--- src/rtl/dmem_arbiter_pkg.sv ---
// Shared types and defaults for the data-memory arbiter and its burst address generator.
// The state enum, requester IDs and the loader length clamp live here.
package dmem_arbiter_pkg;

  localparam int ADDR_W_DEF    = 7;
  localparam int DATA_W_DEF    = 32;
  localparam int BURST_MAX_DEF = 8;

  localparam logic REQ_CORE = 1'b0;
  localparam logic REQ_LDR  = 1'b1;

  typedef enum logic [2:0] {
    IDLE,
    CORE_ISS,
    CORE_RSP,
    LDR_RUN,
    LDR_TAIL
  } state_t;

  // Zero-length bursts still move one word; oversize bursts are cut to the maximum.
  function automatic logic [3:0] clamp_len(input logic [3:0] len, input int burst_max);
    if (len == 4'd0) return 4'd1;
    if (int'(len) > burst_max) return 4'(burst_max);
    return len;
  endfunction

endpackage

--- src/rtl/dmem_arbiter_addr_gen.sv ---
// Burst address generator: word address register with modulo wrap, clamped beat counter
// and last / next-to-last beat flags. Also reused as the single-beat core address register.
module burst_addr_gen
  import dmem_arbiter_pkg::*;
#(
  parameter int ADDR_W    = ADDR_W_DEF,
  parameter int BURST_MAX = BURST_MAX_DEF
) (
  input  logic              clk,
  input  logic              rst,
  input  logic              load,
  input  logic              step,
  input  logic [ADDR_W-1:0] start_addr,
  input  logic [3:0]        len,
  output logic [ADDR_W-1:0] addr,
  output logic              last,
  output logic              next_last
);

  logic [3:0] cnt;

  always_ff @(posedge clk) begin
    if (!rst) begin
      addr <= '0;
      cnt  <= '0;
    end else if (load) begin
      addr <= start_addr;
      cnt  <= clamp_len(len, BURST_MAX);
    end else if (step) begin
      // Natural overflow of the ADDR_W-bit register gives the 127 -> 0 wrap.
      addr <= addr + ADDR_W'(1);
      cnt  <= cnt - 4'd1;
    end
  end

  assign last      = (cnt == 4'd1);
  assign next_last = (cnt == 4'd2);

endmodule

--- src/rtl/dmem_arbiter.sv ---
// Round-robin arbiter/sequencer sharing one data-memory port between core load/store
// and a multi-beat burst loader; grants are locked until the access or burst completes.
module dmem_arbiter
  import dmem_arbiter_pkg::*;
#(
  parameter int ADDR_W    = ADDR_W_DEF,
  parameter int DATA_W    = DATA_W_DEF,
  parameter int BURST_MAX = BURST_MAX_DEF
) (
  input  logic              clk,
  input  logic              rst,
  input  logic              core_req,
  input  logic              core_we,
  input  logic [31:0]       core_addr,
  input  logic [DATA_W-1:0] core_wdata,
  output logic [DATA_W-1:0] core_rdata,
  output logic              core_ack,
  output logic              core_stall,
  input  logic              ldr_req,
  input  logic              ldr_we,
  input  logic [ADDR_W-1:0] ldr_addr,
  input  logic [3:0]        ldr_len,
  input  logic [DATA_W-1:0] ldr_wdata,
  output logic [DATA_W-1:0] ldr_rdata,
  output logic              ldr_valid,
  output logic              ldr_done,
  output logic              mem_en,
  output logic              mem_we,
  output logic [ADDR_W-1:0] mem_addr,
  output logic [DATA_W-1:0] mem_wdata,
  input  logic [DATA_W-1:0] mem_rdata
);

  state_t            state, state_n;
  logic              last_grant, last_grant_n;
  logic              op_we, op_we_n;
  logic [DATA_W-1:0] wdata_q, wdata_n;
  logic              ack_n, valid_n, done_n;
  logic              core_win;

  logic              ag_load, ag_step;
  logic [ADDR_W-1:0] ag_start, ag_addr;
  logic [3:0]        ag_len;
  logic              ag_last, ag_next_last;

  logic              unused_addr_bits;
  assign unused_addr_bits = ^{core_addr[31:ADDR_W+2], core_addr[1:0]};

  // Core wins a tie only when the loader had the previous grant.
  assign core_win = core_req & (~ldr_req | (last_grant == REQ_LDR));

  burst_addr_gen #(
    .ADDR_W    (ADDR_W),
    .BURST_MAX (BURST_MAX)
  ) u_addr_gen (
    .clk        (clk),
    .rst        (rst),
    .load       (ag_load),
    .step       (ag_step),
    .start_addr (ag_start),
    .len        (ag_len),
    .addr       (ag_addr),
    .last       (ag_last),
    .next_last  (ag_next_last)
  );

  always_comb begin
    state_n      = state;
    last_grant_n = last_grant;
    op_we_n      = op_we;
    wdata_n      = wdata_q;
    ack_n        = 1'b0;
    valid_n      = 1'b0;
    done_n       = 1'b0;
    ag_load      = 1'b0;
    ag_step      = 1'b0;
    ag_start     = core_addr[ADDR_W+1:2];
    ag_len       = 4'd1;

    case (state)
      IDLE: begin
        if (core_win) begin
          state_n      = CORE_ISS;
          last_grant_n = REQ_CORE;
          op_we_n      = core_we;
          wdata_n      = core_wdata;
          ag_load      = 1'b1;
        end else if (ldr_req) begin
          state_n      = LDR_RUN;
          last_grant_n = REQ_LDR;
          op_we_n      = ldr_we;
          ag_load      = 1'b1;
          ag_start     = ldr_addr;
          ag_len       = ldr_len;
          // A write beat is consumed in its issue cycle, so the first strobe lines up with beat 0.
          valid_n      = ldr_we;
          done_n       = ldr_we & (clamp_len(ldr_len, BURST_MAX) == 4'd1);
        end
      end
      CORE_ISS: begin
        state_n = CORE_RSP;
        ack_n   = 1'b1;
      end
      CORE_RSP: state_n = IDLE;
      LDR_RUN: begin
        ag_step = 1'b1;
        valid_n = ~op_we | ~ag_last;
        done_n  = op_we ? ag_next_last : ag_last;
        if (ag_last) state_n = op_we ? IDLE : LDR_TAIL;
      end
      LDR_TAIL: state_n = IDLE;
      default:  state_n = IDLE;
    endcase
  end

  always_ff @(posedge clk) begin
    if (!rst) begin
      state      <= IDLE;
      last_grant <= REQ_LDR;
      op_we      <= 1'b0;
      wdata_q    <= '0;
      core_ack   <= 1'b0;
      ldr_valid  <= 1'b0;
      ldr_done   <= 1'b0;
    end else begin
      state      <= state_n;
      last_grant <= last_grant_n;
      op_we      <= op_we_n;
      wdata_q    <= wdata_n;
      core_ack   <= ack_n;
      ldr_valid  <= valid_n;
      ldr_done   <= done_n;
    end
  end

  assign core_stall = core_req & ~core_ack;
  // Memory read data is already registered; it is only steered to whichever requester owns the response.
  assign core_rdata = (core_ack & ~op_we) ? mem_rdata : '0;
  assign ldr_rdata  = (ldr_valid & ~op_we) ? mem_rdata : '0;

  assign mem_en    = (state == CORE_ISS) | (state == LDR_RUN);
  assign mem_we    = mem_en & op_we;
  assign mem_addr  = ag_addr;
  assign mem_wdata = ((state == CORE_ISS) && op_we) ? wdata_q :
                     ((state == LDR_RUN) && op_we)  ? ldr_wdata : '0;

endmodule

--- config.mk ---
export PLATFORM = ihp-sg13g2
export DESIGN_NAME = dmem_arbiter
export DESIGN_NICKNAME = d
export VERILOG_FILES = /design/src/rtl/dmem_arbiter_pkg.sv /design/src/rtl/dmem_arbiter_addr_gen.sv /design/src/rtl/dmem_arbiter.sv
export SDC_FILE = /design/constraint.sdc
export NUM_CORES = 1
export LEC_CHECK = 0
export ABC_AREA = 1
export BUFFER_PORTS_ARGS = -buffer_cell sg13g2_buf_4
export CORE_UTILIZATION = 45
export CTS_BUF_LIST = sg13g2_buf_4
export CTS_CLUSTER_DIAMETER = 80
export DETAILED_ROUTE_END_ITERATION = 16
export PLACE_DENSITY = 0.91
export SYNTH_ARGS = -nofsm -noshare
export SYNTH_HDL_FRONTEND = slang
export SYNTH_SLANG_ARGS = --single-unit
export TNS_END_PERCENT = 1
--- constraint.sdc ---
create_clock -name clk -period 1.25 [get_ports clk]
set_input_delay 0.25 -clock clk [delete_from_list [all_inputs] [get_ports clk]]
set_output_delay 0.25 -clock clk [all_outputs]
set_load 0.005 [all_outputs]
======== Word level (Yosys, flattened, before mapping) ========
Index checks and enable logic that the tools add are counted.
storage, ports and cells
  register bits ........................... 51
  input bits .............................. 145
  output and inout bits ................... 109
  word-level logic and storage cells ...... 105
operators by class
  add/sub/neg operators ................... 2
  order comparisons ....................... 2
  equality and inequality tests ........... 7
  multiplexer cells ....................... 62
  bitwise operators ....................... 13
  reductions and logical operators ........ 10
operators with widths
  operator               number
  $mux W32               4
  $mux W4                16
  $mux W7                5
  $mux W1                30
  $mux W3                4
  $pmux W3 S3            1
  $eq A4 B1 Y1 const B   2
  $gt A4 B4 Y1 const B   2
  $logic_not A4 Y1       2
  $add A7 B1 Y7 const B  1
  $and A1 B1 Y1          6
  $reduce_and A2 Y1      3
  $eq A4 B2 Y1 const B   1
  $not A1 Y1             4
  $pmux W1 S2            2
  $reduce_bool A2 Y1     2
  $sub A4 B1 Y4 const B  1
  $eq A3 B1 Y1 const B   1
  $eq A3 B2 Y1 const B   1
  $logic_not A3 Y1       1
  $ne A3 B3 Y1 const B   1
  $or A1 B1 Y1           3
  $logic_and A1 B1 Y1    2
  $ne A2 B2 Y1 const B   1

======== Logic depth before layout (Yosys ltp) ========
Gate-level depths: netlist of the first run.
  word-level depth ........................ 19
  depth in mapped cells ................... 8
  mapped depth without buffers ............ 8

======== By module ========
A second synthesis of the first run with hierarchy kept.
second synthesis, totals
  cell total of the unflattened synthesis .. 483
  area total of the unflattened synthesis .. 6040.1 um2
modules (own cells, without submodules)
  module          instances  cells each  area each (um2)  sequential area each (um2)
  dmem_arbiter    1          386         4764.6           1959.6
  burst_addr_gen  1          97          1275.4           538.9

======== Least setup slack after synthesis of the first run ========
No wires, ideal clock.
  kind .................................... register -> output
  start ................................... register state[2]
  end ..................................... output port mem_wdata[10]
  arrival time ............................ 810 ps
  required time ........................... 1000 ps
  slack ................................... 190 ps
  stages on the path, launching flop included .. 9
  buffers on the path ..................... 1
  cell sequence ........................... dfrbpq_1 -> inv_1 -> nand2_1 -> nor2_2 -> nand2_1 -> inv_2 -> buf_8 -> nand2_1 -> o21ai_1
between the ends
  cells in the longest elaborated chain, start to end .. 4
  elaborated cells between the ends (all ways) .. 6
  those cells by class .................... eq/ne (2); mux (2); reduce/logical (2)
ends and longest elaborated chain
  element                 RTL line             RTL
  from (decl)             dmem_arbiter.sv:34   state_t state, state_n;
  from (signal assigned)  dmem_arbiter.sv:126  state <= state_n;
  $eq A3 B2 Y1            dmem_arbiter.sv:145  ((state == LDR_RUN) && op_we) ? ldr_wdata : '0;
  $logic_and A1 B1 Y1     dmem_arbiter.sv:145
  $mux W32                dmem_arbiter.sv:145
  $mux W32 (*)            dmem_arbiter.sv:144  assign mem_wdata = ((state == CORE_ISS) && op_we) ? wdata_q :
  to (decl)               dmem_arbiter.sv:30   output logic [DATA_W-1:0] mem_wdata,
Every way passes the cells marked *; elsewhere a longest branch is shown, timed or not.

======== Worst setup path after layout of the first run ========
  start ................................... register state[2]
  end ..................................... output port mem_wdata[3]
Same word-level chain as after synthesis.

==> results of run 1 <==
-- logic make-up after synthesis --
group	after synthesis	synth area share [%]
simple gates	174	22.7
compound gates	140	21.4
buf+inv	112	13.6
flops	51	41.9
xor+xnor	1	0.243
other cells	1	0.122
-- cell usage in the layout, fill, tap and decap left out, types with 2 or more instances in the layout --
cell,synthesis,final
tiehi,1,51
and2_1,3,3
nand2_2,2,12
inv_2,3,4
nand2_1,60,50
a21oi_1,57,57
buf_4,4,247
inv_4,0,2
buf_1,11,28
o21ai_1,81,81
nor3_1,5,5
nand3_1,7,7
nor2_1,81,77
buf_2,4,17
dfrbpq_2,0,3
inv_1,83,85
buf_8,7,7
dfrbpq_1,51,48
nand2b_1,6,6
buf_16,0,3
nand2b_2,2,2
nor2_2,5,9
-- cells in the mapped netlist, types with 2 or more instances --
| cell | instances |
|---|---|
| a21oi_1 | 57 |
| and2_1 | 3 |
| buf_1 | 11 |
| buf_2 | 4 |
| buf_4 | 4 |
| buf_8 | 7 |
| dfrbpq_1 | 51 |
| inv_1 | 83 |
| inv_2 | 3 |
| nand2_1 | 60 |
| nand2_2 | 2 |
| nand2b_1 | 6 |
| nand2b_2 | 2 |
| nand3_1 | 7 |
| nor2_1 | 81 |
| nor2_2 | 5 |
| nor3_1 | 5 |
| o21ai_1 | 81 |
-- final timing paths --
kind / start / end / slack (ns) / cells past startpoint
worst min-delay path: core_addr[4] / u_addr_gen.addr[2]$_SDFFE_PN0P_ / 0.20 / 3
worst max-delay path: state[2]$_SDFFE_PN0P_ / mem_wdata[3] / -0.18 / 10
worst min register to register: wdata_q[23]$_SDFFE_PN0P_ / wdata_q[23]$_SDFFE_PN0P_ / 0.30 / 2
worst max register to register: state[2]$_SDFFE_PN0P_ / u_addr_gen.cnt[3]$_SDFFE_PN0P_ / 0.02 / 12
-- tightest hold or removal path, cell delays in order --
cell     delay [ns]
buf_4          0.06
nand2_1        0.03
a21oi_1        0.06
-- cell type report --
cell class	count	area (um2)	area share, %
tie cells	51	370	3.58
inverters	86	486	4.71
clock buffers	9	131	1.26
flip-flops and latches	51	2500	24.2
clock inverters	5	27.2	0.263
multi-input cells	315	2700	26.1
repair buffers	293	4110	39.8
-- routing by layer --
layer	track usage (%)	share of wire, %
Metal3	16.9	43
Metal4	0.225	5.4
Metal5	0	0.052
Metal2	31.0	51
-- stage by stage --
stage | instance area [um2] | TNS (ns) | hold slack, ns | total power [mW]
detailed placement | 9760 | 0 | 0.285 | 3.74
CTS | 10100 | -3.07 | 0.194 | 4.41
floorplan | 6330 | 0 | 0.271 | 3.16
global route | 10300 | -9.32 | 0.188 | 4.70
global placement | 9760 | 0 | 0.282 | 3.68
finish | 10300 | -4.37 | 0.203 | 4.48
-- sequential cells by signal, indices dropped and copies added, names as in the netlist, 3 cells and up --
| register | flops |
|---|---|
| wdata_q | 32 |
| u_addr_gen.addr | 7 |
| u_addr_gen.cnt | 4 |
| state | 3 |
-- power breakdown --
group | internal [mW] | switching [mW]
clock network | 0.278 | 0.364
registers | 2.50 | 0.0787
logic | 0.630 | 0.631
total | 3.41 | 1.07
-- timing repair --
item / CTS / global route
hold endpoints to repair: 0 / 0
pin swaps: 4 / 10
gates cloned: 0 / 0
endpoints found under the setup margin: 91 / 99
gates resized for setup: 28 / 33
setup buffers: 14 / 1
==> results.json, run 1 <==
{
  "cts-hold-fix-buffers": 0,
  "critPathKind": "register to output port",
  "num_vias": 4256,
  "hold_viol_final": 0,
  "rsz0062_at_grt": "true",
  "clk_pin_slew_ns": 0.05,
  "drt_wl_total_um": 21000,
  "fp.dieW_um": 150,
  "cp_common_cell": "nand2_2",
  "drv_cap": 0,
  "drt_iter0_drc": 339,
  "nets": 952,
  "dr.pass1.iters": 4,
  "instances_no_fill": 810,
  "vdd_drop_max_mv": 5.99,
  "cts_buffers": 9,
  "grt_pass1_vias": 4021,
  "dr_wl_metal3_um": 9100,
  "synth_top_cell_by_area": "dfrbpq_1",
  "tightestPinTransition_ns": 0.192,
  "cpMaxStageDelayCell": "dfrbpq_2",
  "netlist_top_cells_area": "dfrbpq_1 42%, o21ai_1 12%, nor2_1 9.9%",
  "core-area_mm2": 0.0130,
  "ys_types": 25,
  "start_util_pct": 45.9,
  "num_rows": 30,
  "drv_slew": 0,
  "end_kind": "output port",
  "synthCells": 479,
  "syn_avg_cell_area_um2": 12.5,
  "fmax_ghz": 0.699,
  "seq_area_frac_synth_pct": 41.9,
  "fillers": 557,
  "syn2layout_area_growth_pct": 73.1,
  "io_pins": 254,
  "grt-ovfl-total": 0,
  "crit_buf_inv": 5,
  "drtAntennaViolNets": 0,
  "post_drt_wl_per_cell_um": 26.0,
  "crit_required_ns": 1.00,
  "critical_path.max_stage_delay_ns": 0.20,
  "grt_max_degree": 9,
  "via_per_inst": 5.25,
  "setup_violations": 33,
  "finalCoreUtilization_pct": 79.4,
  "synth_flop_cell": "dfrbpq_1",
  "postLayoutSetupSlackWorst_ns": -0.180,
  "netlist_area_mm2": 0.00597,
  "antenna_found_initial": 0,
  "dieArea_mm2": 0.0225,
  "synth_top_area_share_pct": 41.9,
  "dr_wl_metal4_um": 1130,
  "startpoint_type": "register",
  "place_inst": 782,
  "status": "complete, but fails checks",
  "clock_latency_ns": 0.24,
  "synth-seq-cells": 51,
  "violations": "negative setup slack",
  "cts_num_sinks": 51,
  "hpwl_um": 17200,
  "taps": 0,
  "drv_fanout": 0,
  "track_usage_pct": 11.6,
  "antenna_cells": 0,
  "metal2_length_um": 10800,
  "gp_congestion": 0.595,
  "p_per_area_mw_per_mm2": 434,
  "crit_fanout": 7,
  "clockBufferDepth": 2,
  "dieHeight_um": 150,
  "finalCritPeriodShare_pct": 114,
  "io_buffers": 228,
  "p_leak_nw": 270,
  "htree_levels": 3,
  "remaining_drc_errors": 0,
  "grt_pass1_wl_um": 29200,
  "post-place-ws_ns": 0.0142,
  "final_layout_size_suffix_gt1_share_pct": 37.9,
  "cts_tree": "done",
  "fin_skew_ns": 0.00716,
  "slew_headroom_pct": 92.3,
  "critical-path-top-delay-family": "buffers and inverters",
  "fin_crit_ns": 1.43,
  "cts-root-buf": "buf_4",
  "cp_cell_sequence": "inv_2, nand2_2, nor2_2, nand2_2, inv_4, buf_16, buf_2, nand2_1, o21ai_1, buf_4",
  "yosysWarnings": 1,
  "worstPathArrival_ns": 1.18,
  "min_path_type": "primary input to register"
}
(Power assumes the default switching activity.)
==> inputs of run 2 (changes only) <==
Settings changed: SETUP_SLACK_MARGIN set to 0.15.
==> run 2 against run 1 <==
Effect of this change: the run still ends with negative setup slack unresolved; final cell count rose by 0.12%; worst hold slack lost 0.0041 ns; critical endpoint is now mem_en; design area is 3.3% higher; utilization grew 2.6 points; combinational power grew 9.5%; largest power group unchanged; largest cell class unchanged; highest routed layer unchanged; global-route usage grew 0.75 points; non-clock buffer count is 1 higher; routed wire length rose by 2.7%.
==> results.json, run 2 (same netlist as run 1, synthesis figures left out) <==
{
  "status": "complete, but fails checks",
  "violations": "negative setup slack",
  "core-area_mm2": 0.0130,
  "tightestPinTransition_ns": 0.199,
  "setup_violations": 35,
  "hold_viol_final": 0,
  "start_util_pct": 45.9,
  "taps": 0,
  "dieHeight_um": 150,
  "fin_crit_ns": 1.42,
  "metal2_length_um": 11400,
  "crit_fanout": 3,
  "postLayoutSetupSlackWorst_ns": -0.171,
  "startpoint_type": "register",
  "antenna_found_initial": 0,
  "crit_required_ns": 1.00,
  "hpwl_um": 17200,
  "cts_buffers": 9,
  "grt_pass1_vias": 4124,
  "dr_wl_metal4_um": 967,
  "drt_wl_total_um": 21600,
  "final_layout_size_suffix_gt1_share_pct": 42.3,
  "cpMaxStageDelayCell": "dfrbpq_2",
  "p_leak_nw": 267,
  "p_per_area_mw_per_mm2": 432,
  "final_cell_mix": "227 x buf_4, 84 x inv_1, 81 x o21ai_1",
  "io_buffers": 228,
  "cp_common_cell": "buf_1",
  "dr_wl_metal3_um": 9230,
  "largest_register_ffs": 32,
  "nets": 953,
  "cts-root-buf": "buf_4",
  "clockBufferDepth": 2,
  "place_inst": 782,
  "drtAntennaViolNets": 0,
  "cts-hold-fix-buffers": 0,
  "vdd_drop_max_mv": 5.95,
  "fin_skew_ns": 0.00635,
  "post_drt_wl_per_cell_um": 26.6,
  "grt-ovfl-total": 0,
  "fmax_ghz": 0.704,
  "grt_pass1_wl_um": 31100,
  "antenna_cells": 0,
  "drv_fanout": 0,
  "drv_cap": 0,
  "grt_max_degree": 9,
  "drt_iter0_drc": 320,
  "rsz0062_at_grt": "true",
  "cts_tree": "done",
  "min_path_type": "primary input to register",
  "cp_cell_sequence": "inv_2, nand2_2, buf_1, buf_1, buf_2, buf_2, buf_2, buf_1, buf_1, buf_1, inv_2, buf_8",
  "critical-path-top-delay-family": "buffers and inverters",
  "num_vias": 4299,
  "gp_congestion": 0.595,
  "drv_slew": 0,
  "finalCritPeriodShare_pct": 114,
  "reg_top3": "wdata_q x32, u_addr_gen.addr x7, u_addr_gen.cnt x4",
  "dr.pass1.iters": 5,
  "slew_headroom_pct": 92.1,
  "remaining_drc_errors": 0,
  "worstPathArrival_ns": 1.17,
  "critical_path.max_stage_delay_ns": 0.19,
  "clk_pin_slew_ns": 0.05,
  "final_common_cell": "buf_4",
  "largest-register": "wdata_q",
  "clock_latency_ns": 0.23,
  "cts_num_sinks": 51,
  "num_rows": 30,
  "end_kind": "output port",
  "dieArea_mm2": 0.0225,
  "track_usage_pct": 12.4,
  "instances_no_fill": 811,
  "via_per_inst": 5.30,
  "critPathKind": "register to output port",
  "fp.dieW_um": 150,
  "io_pins": 254,
  "crit_buf_inv": 11,
  "setup_tns_ns": -3.25,
  "syn2layout_area_growth_pct": 78.9,
  "htree_levels": 3
}
-- run 2: cell types whose count changed in the layout (fill, tap and decap cells not counted), moves of 4 or more --
cell     change
buf_2        +6
buf_1        -7
nor2_1      -14
buf_4       -20
a21oi_2      +4
nand2_1      -8
a21oi_1      -4
nand2_2      +8
buf_8       +22
nor2_2      +14
-- run 2: power by group --
group	internal (mW)	switching [mW]
Combinational	0.717	0.667
Sequential	2.50	0.0813
Clock	0.278	0.370
Total	3.49	1.12
-- run 2: final timing paths --
path | startpoint | endpoint | slack, ns | cells past startpoint
setup / recovery | state[2]$_SDFFE_PN0P_ | mem_en | -0.17 | 12
hold / removal | core_addr[4] | u_addr_gen.addr[2]$_SDFFE_PN0P_ | 0.20 | 3
setup reg to reg | state[2]$_SDFFE_PN0P_ | wdata_q[11]$_SDFFE_PN0P_ | 0.01 | 7
hold reg to reg | wdata_q[23]$_SDFFE_PN0P_ | wdata_q[23]$_SDFFE_PN0P_ | 0.30 | 2
-- run 2: final cells by class --
cell class              instances  area, um2
inverters                      86        492
clock inverters                 5       27.2
fillers                       499       2340
clock buffers                   9        131
repair buffers                294       4350
flip-flops and latches         51       2510
tie cells                      51        370
multi-input cells             315       2800
-- run 2: worst min-delay path: stages --
cell,delay [ns]
buf_4,0.06
nand2_1,0.03
a21oi_1,0.06
-- run 2: timing repair --
| item | CTS | global route |
|---|---|---|
| pin swaps | 40 | 46 |
| setup endpoints to repair | 123 | 144 |
| resized for setup | 90 | 30 |
| setup buffers | 14 | 1 |
-- run 2: metal layers --
metal	share of wire [%]	track usage, %
Metal2	53	33.7
Metal3	43	17.5
Metal4	4.5	0.123
Metal5	0.051	0
-- run 2: metrics by stage --
| stage | worst slack, ns | util (%) | hold WS, ns | power, mW | area, um2 |
|---|---|---|---|---|---|
| 2_1_floorplan | 0.190 | - | 0.271 | 3.16 | 6330 |
| 3_5_place_dp | 0.0142 | 75.0 | 0.285 | 3.74 | 9760 |
| 4_1_cts | -0.122 | 81.0 | 0.194 | 4.55 | 10500 |
| 5_1_grt | -0.231 | 82.0 | 0.183 | 4.83 | 10700 |
| 3_3_place_gp | 0.0559 | 75.0 | 0.282 | 3.68 | 9760 |
| 6_report | -0.171 | 82.0 | 0.199 | 4.61 | 10700 |
